==> src/rtl/telem_packet_serializer.sv <==
// Telemetry packet serializer: buffers wide packets in a small FIFO and emits them
// as registered words, least-significant slice first, with optional trailer words.
module telem_packet_serializer #(
    parameter int unsigned           PKT_WIDTH  = 88,
    parameter int unsigned           WORD_WIDTH = 16,
    parameter int unsigned           FIFO_DEPTH = 4,
    parameter bit                    TRAILER_EN = 1'b1,
    parameter logic [WORD_WIDTH-1:0] TRAILER0   = 16'hF00D,
    parameter logic [WORD_WIDTH-1:0] TRAILER1   = 16'hC0DE,
    parameter logic [WORD_WIDTH-1:0] PAD_VALUE  = 16'h7C00
) (
    input  logic                    clk_128M,
    input  logic                    rst_128M,
    input  logic                    pkt_valid,
    input  logic [PKT_WIDTH-1:0]    pkt_data,
    output logic [WORD_WIDTH-1:0]   out_data,
    output logic [WORD_WIDTH/8-1:0] out_be,
    output logic                    out_valid,
    input  logic                    out_full,
    input  logic                    clear_counters,
    output logic [15:0]             pkt_count,
    output logic [15:0]             drop_count,
    output logic                    busy
);

    localparam int unsigned NW    = (PKT_WIDTH + WORD_WIDTH - 1) / WORD_WIDTH;
    localparam int unsigned EXT_W = NW * WORD_WIDTH;
    localparam int unsigned IDX_W = (NW > 1) ? $clog2(NW) : 1;
    localparam int unsigned PTR_W = $clog2(FIFO_DEPTH);
    localparam int unsigned BE_W  = WORD_WIDTH / 8;

    localparam logic [PTR_W:0]   DEPTH_L  = (PTR_W + 1)'(FIFO_DEPTH);
    localparam logic [IDX_W-1:0] IDX_LAST = IDX_W'(NW - 1);

    // Bits above PKT_WIDTH take the same bit positions of PAD_VALUE within their word.
    function automatic logic [EXT_W-1:0] pad_ext();
        logic [EXT_W-1:0] v;
        v = '0;
        for (int i = PKT_WIDTH; i < EXT_W; i++) begin
            v[i] = PAD_VALUE[i % WORD_WIDTH];
        end
        return v;
    endfunction

    localparam logic [EXT_W-1:0] PAD_EXT = pad_ext();

    function automatic logic [WORD_WIDTH-1:0] word_of(input logic [EXT_W-1:0] ext,
                                                      input logic [IDX_W-1:0] idx);
        logic [WORD_WIDTH-1:0] w;
        w = '0;
        for (int i = 0; i < NW; i++) begin
            if (idx == IDX_W'(i)) w = ext[i*WORD_WIDTH +: WORD_WIDTH];
        end
        return w;
    endfunction

    typedef enum logic [1:0] {StIdle, StData, StTrailer} state_e;

    state_e                  state_q, state_d;
    logic [PKT_WIDTH-1:0]    mem_q [FIFO_DEPTH];
    logic [PTR_W-1:0]        wr_ptr_q, rd_ptr_q;
    logic [PTR_W:0]          count_q, count_d;
    logic [EXT_W-1:0]        cur_q, cur_d, head_ext;
    logic [IDX_W-1:0]        idx_q, idx_d;
    logic                    tsel_q, tsel_d;
    logic [WORD_WIDTH-1:0]   out_data_q, out_data_d;
    logic                    out_valid_q, out_valid_d;
    logic [BE_W-1:0]         out_be_q;
    logic [15:0]             pkt_cnt_q, drop_cnt_q;
    logic                    push, drop, pop, pkt_end;

    // Full/drop decision uses pre-edge occupancy, independent of a same-cycle pop.
    assign push     = pkt_valid && (count_q != DEPTH_L);
    assign drop     = pkt_valid && (count_q == DEPTH_L);
    assign head_ext = EXT_W'(mem_q[rd_ptr_q]) | PAD_EXT;

    always_ff @(posedge clk_128M) begin
        if (push) mem_q[wr_ptr_q] <= pkt_data;
    end

    always_comb begin
        count_d = count_q;
        if (push && !pop)      count_d = count_q + 1'b1;
        else if (pop && !push) count_d = count_q - 1'b1;
    end

    always_comb begin
        state_d     = state_q;
        cur_d       = cur_q;
        idx_d       = idx_q;
        tsel_d      = tsel_q;
        out_data_d  = out_data_q;
        out_valid_d = out_valid_q;
        pop         = 1'b0;
        pkt_end     = 1'b0;
        // Nothing moves while downstream is full, so the output word holds.
        if (!out_full) begin
            unique case (state_q)
                StIdle: pkt_end = 1'b1;
                StData: begin
                    if (idx_q == IDX_LAST) begin
                        if (TRAILER_EN) begin
                            state_d    = StTrailer;
                            tsel_d     = 1'b0;
                            out_data_d = TRAILER0;
                        end else begin
                            pkt_end = 1'b1;
                        end
                    end else begin
                        idx_d      = idx_q + 1'b1;
                        out_data_d = word_of(cur_q, idx_q + 1'b1);
                    end
                end
                StTrailer: begin
                    if (!tsel_q) begin
                        tsel_d     = 1'b1;
                        out_data_d = TRAILER1;
                    end else begin
                        pkt_end = 1'b1;
                    end
                end
                default: state_d = StIdle;
            endcase
            if (pkt_end) begin
                if (count_q == '0) begin
                    state_d     = StIdle;
                    out_valid_d = 1'b0;
                    out_data_d  = '0;
                end else begin
                    pop         = 1'b1;
                    cur_d       = head_ext;
                    idx_d       = '0;
                    state_d     = StData;
                    out_valid_d = 1'b1;
                    out_data_d  = head_ext[WORD_WIDTH-1:0];
                end
            end
        end
    end

    always_ff @(posedge clk_128M or posedge rst_128M) begin
        if (rst_128M) begin
            state_q     <= StIdle;
            wr_ptr_q    <= '0;
            rd_ptr_q    <= '0;
            count_q     <= '0;
            cur_q       <= '0;
            idx_q       <= '0;
            tsel_q      <= 1'b0;
            out_data_q  <= '0;
            out_valid_q <= 1'b0;
            out_be_q    <= '0;
        end else begin
            state_q     <= state_d;
            if (push) wr_ptr_q <= wr_ptr_q + 1'b1;
            if (pop)  rd_ptr_q <= rd_ptr_q + 1'b1;
            count_q     <= count_d;
            cur_q       <= cur_d;
            idx_q       <= idx_d;
            tsel_q      <= tsel_d;
            out_data_q  <= out_data_d;
            out_valid_q <= out_valid_d;
            out_be_q    <= out_valid_d ? {BE_W{1'b1}} : '0;
        end
    end

    // Clear wins over a same-cycle increment; counters stick at all-ones.
    always_ff @(posedge clk_128M or posedge rst_128M) begin
        if (rst_128M) begin
            pkt_cnt_q  <= '0;
            drop_cnt_q <= '0;
        end else if (clear_counters) begin
            pkt_cnt_q  <= '0;
            drop_cnt_q <= '0;
        end else begin
            if (push && pkt_cnt_q != 16'hFFFF)  pkt_cnt_q  <= pkt_cnt_q + 16'd1;
            if (drop && drop_cnt_q != 16'hFFFF) drop_cnt_q <= drop_cnt_q + 16'd1;
        end
    end

    assign out_data   = out_data_q;
    assign out_valid  = out_valid_q;
    assign out_be     = out_be_q;
    assign pkt_count  = pkt_cnt_q;
    assign drop_count = drop_cnt_q;
    assign busy       = (state_q != StIdle) || (count_q != '0);

endmodule

==> config.mk <==
export PLATFORM = asap7
export DESIGN_NAME = telem_packet_serializer
export DESIGN_NICKNAME = d
export VERILOG_FILES = /design/src/rtl/telem_packet_serializer.sv
export SDC_FILE = /design/constraint.sdc
export NUM_CORES = 1
export LEC_CHECK = 0
export BUFFER_PORTS_ARGS = -buffer_cell BUFx4_ASAP7_75t_R
export CAP_MARGIN = 20
export CORE_MARGIN = 1.5
export CORE_UTILIZATION = 55
export CORNER = BC
export CTS_CLUSTER_SIZE = 10
export DETAILED_ROUTE_END_ITERATION = 12
export PLACE_DENSITY_LB_ADDON = 0.3
export SLEW_MARGIN = 40
export SYNTH_ARGS = -nofsm -noshare
export SYNTH_HDL_FRONTEND = slang
export SYNTH_SLANG_ARGS = --single-unit
==> constraint.sdc <==
# times in ps, capacitances in fF
create_clock -name clk_128M -period 423 [get_ports clk_128M]
set_input_delay 105.75 -clock clk_128M [delete_from_list [all_inputs] [get_ports clk_128M]]
set_output_delay 105.75 -clock clk_128M [all_outputs]
set_load 0.5 [all_outputs]
==> results.ini, run 1 <==
[synth]
synth_common_cells = AO21x1, DFFHQNx1, NOR2x1, AND2x2
synth.top_cell.area_share_pct = 30.77
yosysTopAreaCell = DFFHQNx1
avgSynthCellArea_um2 = 0.1380
ys_warn_count = 1
ys_ff_latch = 503
synthFlopType = DFFHQNx1
synth.most_common_cell = AO21x1
synthCells = 2417
ys_seq_area_share_pct = 47.93
synth.area.top_cells = DFFHQNx1, DFFASRHQNx1, AO21x1, NOR2x1, AND2x2
synthArstFlopShare_pct = 30.02
netlist_area_um2 = 333.6
ys_types = 42

[floorplanning]
start_util_pct = 55.87
pin_count = 145
die_x_um = 27.63
coreArea_um2 = 597.1
dieArea_um2 = 763.3
num_rows = 90
chipHeight_um = 27.63

[global_routing]
grt_overflow_total = 0
grt_pass1_wl_um = 10940
grt_use_m2_pct = 26.73
grt_util_all_layers_pct = 10.86
use_m3_pct = 21.57
grt_max_degree = 164
grt_use_m4_pct = 2.541
grt_pass1_vias = 20290
busiest_layer = M2

[timing]
timing.final.crit_share_pct = 80.95
setup-violations-final = 0
worst_pin_slew_ps = 228.2
max_freq_mhz = 2920
fin_tns_setup_ps = 0
slew_viol_final = 0
rsz0062_at_grt = false
maxSlewHeadroom_pct = 28.70
hold_violations = 0
worst_clock_skew_ps = 8.086
period_needed_ps = 342.4

[setup_path]
reg2reg_slack_ps = 81
cp.required_ps = 478
crit_path_start_kind = flop
worstSetupPathType = reg2reg
cp.arrival_ps = 398
path_max_fanout = 91
end_kind = flop
r2r_start = state_q[0]
crit_start = state_q[0]

[finish]
drive_above_1_share_pct = 30.12
nNetsFinal = 2721
antenna_cells = 0
finish.utilization_pct = 62.18
area_growth_syn_to_layout_pct = 11.29

[cts]
clock_latency_ps = 76
root_buffer = BUFx8
post_cts_resized = 0
cts_made_buffers = 56
holdBufCountCts = 0
cts_max_path_buffers = 3
cts_tree = built
clock_sinks = 503
htreeDepth = 2
clk_pin_slew_ps = 9
cts_setup_buffers = 0

[power_and_ir_drop]
power.density_nw_per_um2 = 27310
p_total_mw = 10.14
p_leak_nw = 218.9
vdd_ir_drop_max_uv = 8010

[drt]
wl_m3_um = 3371
dr_total_vias = 22210
drc = 0
m4_length_um = 778
wl_per_cell_um = 2.479
avgViaCountPerCell = 7.840
wirelength_um = 7022
wl_m2_um = 2660
drt_iter0_drc = 566
firstDrtPassIters = 4
ant_nets = 0

[hold_path]
holdCritStartpoint = cur_q[12]
hp-class = reg2reg

[placed_design]
io_buffers = 144
place.detailed.hpwl_um = 4679
gp_congestion = 0.6072

[run_status]
status = complete, no violations

[job]
cap_violations = 0

==> kinds of logic (layout without fill, tap and decap cells) <==
| kind of cell | count (synthesis) | after routing | share of synthesized area, % |
|---|---|---|---|
| other | 1 | 151 | 0.01311 |
| DFF | 503 | 503 | 47.93 |
| AOI/OAI and AO/OA | 836 | 836 | 25.49 |
| buffers and inverters | 334 | 420 | 6.342 |
| and+or+nand+nor | 724 | 724 | 19.31 |
| xor gates and xnor gates | 19 | 19 | 0.9135 |
==> routing by layer <==
metal,share of wire [%],vias up
M1,-,8376
M2,38,12180
M3,48,1453
M4,11,206
M5,3.0,0
M6,0,0
M7,0,-
==> cell usage in the layout, fill, tap and decap left out, types with 13 or more instances in the layout <==
cell type,count
OAI21x1,21
NAND2x1,119
OA21x2,78
OA211x2,136
BUFx2,25
OA22x2,15
OR3x1,15
NOR2x1,277
DFFASRHQNx1,151
BUFx4,144
XNOR2x2,19
AO21x1,460
BUFx6f,18
AND2x2,197
BUFx16f,55
OAI22x1,17
OR2x2,60
INVx1,148
AOI21x1,83
BUFx3,18
OR4x1,15
DFFHQNx1,352
AND3x1,13
TIEHIx1,151
==> layout make-up <==
class / count / area [um2]
fill: 2994 / 225.8
sequential: 503 / 159.9
multi-input combinational: 1579 / 152.9
timing repair buffer: 184 / 20.30
clock buffer: 82 / 19.38
inverter: 153 / 6.823
tie: 151 / 6.605
tap: 180 / 5.249
clock inverter: 1 / 0.1166
==> sequential cells by signal, indices dropped and copies added, names as in the netlist <==
register and cells:
out_be 1, count_q 3, out_data 16, mem_q 352
tsel_q 1, idx_q 3, rd_ptr_q 2, pkt_count 16
cur_q 89, drop_count 16, state_q 2, wr_ptr_q 2
==> through the flow <==
| step | setup slack, ps | hold slack, ps | area [um2] | instances |
|---|---|---|---|---|
| finish | 80.58 | 39.56 | 371.2 | 2833 |
| global route | 78.92 | 40.57 | 371.2 | 2833 |
| CTS | 102.3 | 39.69 | 370.3 | 2830 |
| detailed placement | 107.0 | 39.41 | 350.8 | 2747 |
| global placement | 110.0 | 38.79 | 350.8 | 2747 |
| floorplan | 34.40 | 37.12 | 340.2 | 2567 |
==> final timing paths <==
kind,endpoint,cells after the start
worst max-delay path,cur_q[47],5
worst min-delay path,cur_q[12],1
worst max register to register,cur_q[47],5
worst min register to register,cur_q[12],1
max in group asynchronous,cur_q[75],3
min in group asynchronous,cur_q[21],2
==> worst max-delay path, stage by stage (launching register included) <==
cell and delay (ps):
DFFASRHQNx1 70, INVx3 26, AOI221x1 48, AND2x4 56, OA211x2 67, AOI21x1 11
==> report_power, final <==
group	switching (mW)	internal (mW)	leakage, nW
clock network	0.731	1.25	18.9
logic	1.92	2.27	128
registers	0.678	3.29	72.0
(Power assumes the default switching activity.)
==> run 2: changes to the inputs <==
==> constraint.sdc (replaced) <==
# times in ps, capacitances in fF
create_clock -name clk_128M -period 355 [get_ports clk_128M]
set_input_delay 88.75 -clock clk_128M [delete_from_list [all_inputs] [get_ports clk_128M]]
set_output_delay 88.75 -clock clk_128M [all_outputs]
set_load 0.5 [all_outputs]
==> run 2 against run 1 <==
Non-clock buffer count grew 23. Setup slack lost 27 ps. Clock skew up 1.3 ps. Via count up 0.55%. Sequential power increased by 20%. Final area increased by 0.59%. Sequential cell count unchanged. Clock power up 21%. First-iteration DRC count fell by 8.0%. Clock-buffer cell count grew 9. Critical path depth fell by 1. Total power grew 19%.
==> results.ini, run 2 (synthesis results as in run 1) <==
[finish]
final_common_cell = AO21x1
multiInputGateArea_um2 = 152.9  ; unchanged
area_growth_syn_to_layout_pct = 11.95
reg.largest.list = mem_q: 352 flops, cur_q: 89 flops
regMostFlops = mem_q
final-seq-area_um2 = 159.9  ; unchanged
largest_reg_flops = 352  ; unchanged
nFillCells = 2998  ; +0.13%
drive_above_1_share_pct = 30.95  ; +0.83 points
stdcell_area_um2 = 373.4  ; +0.59%
antenna_cells = 0  ; unchanged
fin_cells = 2865  ; +1.1%
finish.utilization_pct = 62.55  ; +0.37 points
final_cell_mix = AO21x1, DFFHQNx1, NOR2x1
nNetsFinal = 2744  ; +0.85%

[drt]
wirelength_um = 7136  ; +1.6%
avgViaCountPerCell = 7.796  ; -0.57%
wl_m3_um = 3391  ; +0.59%
ant_nets = 0  ; unchanged
m4_length_um = 751  ; -3.5%
wl_per_cell_um = 2.491  ; +0.49%
drc = 0  ; unchanged
drt_iter0_drc = 521  ; -8.0%
firstDrtPassIters = 4  ; unchanged
dr_total_vias = 22340  ; +0.55%
wl_m2_um = 2748  ; +3.3%

[floorplanning]
start_util_pct = 55.87  ; unchanged
chipHeight_um = 27.63  ; unchanged
dieArea_um2 = 763.3  ; unchanged
coreArea_um2 = 597.1  ; unchanged
num_rows = 90  ; unchanged
die_x_um = 27.63  ; unchanged
pin_count = 145  ; unchanged

[timing]
maxSlewHeadroom_pct = 36.30  ; +7.6 points
max_freq_mhz = 3314
worst_clock_skew_ps = 9.430  ; +1.344 ps
hold_violations = 0  ; unchanged
worst_pin_slew_ps = 203.8  ; -24.32 ps
fin_tns_setup_ps = 0  ; unchanged
fin_ws_ps = 53.25  ; -27.32 ps
slew_viol_final = 0  ; unchanged
setup-violations-final = 0  ; unchanged
holdWs_ps = 27.87  ; -11.69 ps
timing.final.crit_share_pct = 85.00
rsz0062_at_grt = false
period_needed_ps = 301.7

[setup_path]
cp.required_ps = 266  ; -212 ps
end_kind = output pin
cp.arrival_ps = 213  ; -185 ps
worstSetupPathType = reg2out
path_max_fanout = 7  ; -92%
crit_path_start_kind = flop

[placed_design]
io_buffers = 144  ; unchanged
place.detailed.hpwl_um = 4932  ; +5.4%
dp_slack_ps = 67.84  ; -39.20 ps
place_inst = 2773  ; +0.95%
gp_congestion = 0.5950  ; -2.0%
dpl_cell_area_um2 = 353.3  ; +0.71%

[cts]
htreeDepth = 2  ; unchanged
cts_tree = built
clock_sinks = 503  ; unchanged
clk_pin_slew_ps = 9  ; about the same
holdBufCountCts = 0  ; unchanged
clock_latency_ps = 78  ; +2 ps
cts_max_path_buffers = 3  ; unchanged
cts_made_buffers = 56  ; unchanged
cts_setup_buffers = 0  ; unchanged
root_buffer = BUFx8
post_cts_resized = 0  ; unchanged

[power_and_ir_drop]
power.density_nw_per_um2 = 32440  ; +19%
p_leak_nw = 220.8  ; +0.88%
p_total_mw = 12.12  ; +19%
vdd_ir_drop_max_uv = 9349  ; +17%

[global_routing]
grt_overflow_total = 0  ; unchanged
grt_pass1_wl_um = 11050  ; +0.99%
grt_pass1_vias = 20200  ; -0.44%
grt_util_all_layers_pct = 11.07  ; +0.21 points
grt_max_degree = 80  ; -51%

[hold_path]
hp-class = in2reg

[run_status]
status = complete, no violations

[job]
cap_violations = 0  ; unchanged

[run 2: cell type report]
type | instances | area share [%]
Sequential cell | 503 | 42.81
Multi-Input combinational cell | 1579 | 40.94
Timing Repair Buffer | 207 | 5.849
Clock buffer | 91 | 5.364
Inverter | 153 | 1.827
Tie cell | 151 | 1.769
Tap cell | 180 | 1.406
Clock inverter | 1 | 0.03123
[run 2: per-layer routing]
layer | track usage, % | up-vias | part of all wire, %
M2 | 27.37 | 12340 | 39
M6 | 0 | 0 | 0.028
M7 | 0 | - | 0
M4 | 2.401 | 187 | 11
M3 | 21.87 | 1372 | 48
M1 | - | 8431 | -
M5 | 2.530 | 2 | 3.4
[run 2: where the power goes]
part	total, mW	switching (mW)	leakage, nW	internal [mW]
combinational	4.98	2.28	130	2.70
sequential	4.74	0.821	72.0	3.91
clock	2.40	0.877	19.3	1.53
[run 2: path summary, 6_finish.rpt]
kind	start	end	slack (ps)	cells past startpoint
max	count_q[0]	busy	53	4
min	clear_counters	pkt_count[15]	28	2
max reg2reg	state_q[0]	cur_q[80]	74	6
min reg2reg	cur_q[12]	cur_q[12]	40	1
max in group asynchronous	rst_128M	drop_count[4]	229	3
min in group asynchronous	rst_128M	cur_q[17]	33	2
[run 2: critical path: stages, from the launching register on]
cell,delay (ps)
DFFASRHQNx1,61
AND2x4,22
AND4x1,26
INVx1,7
BUFx4,18
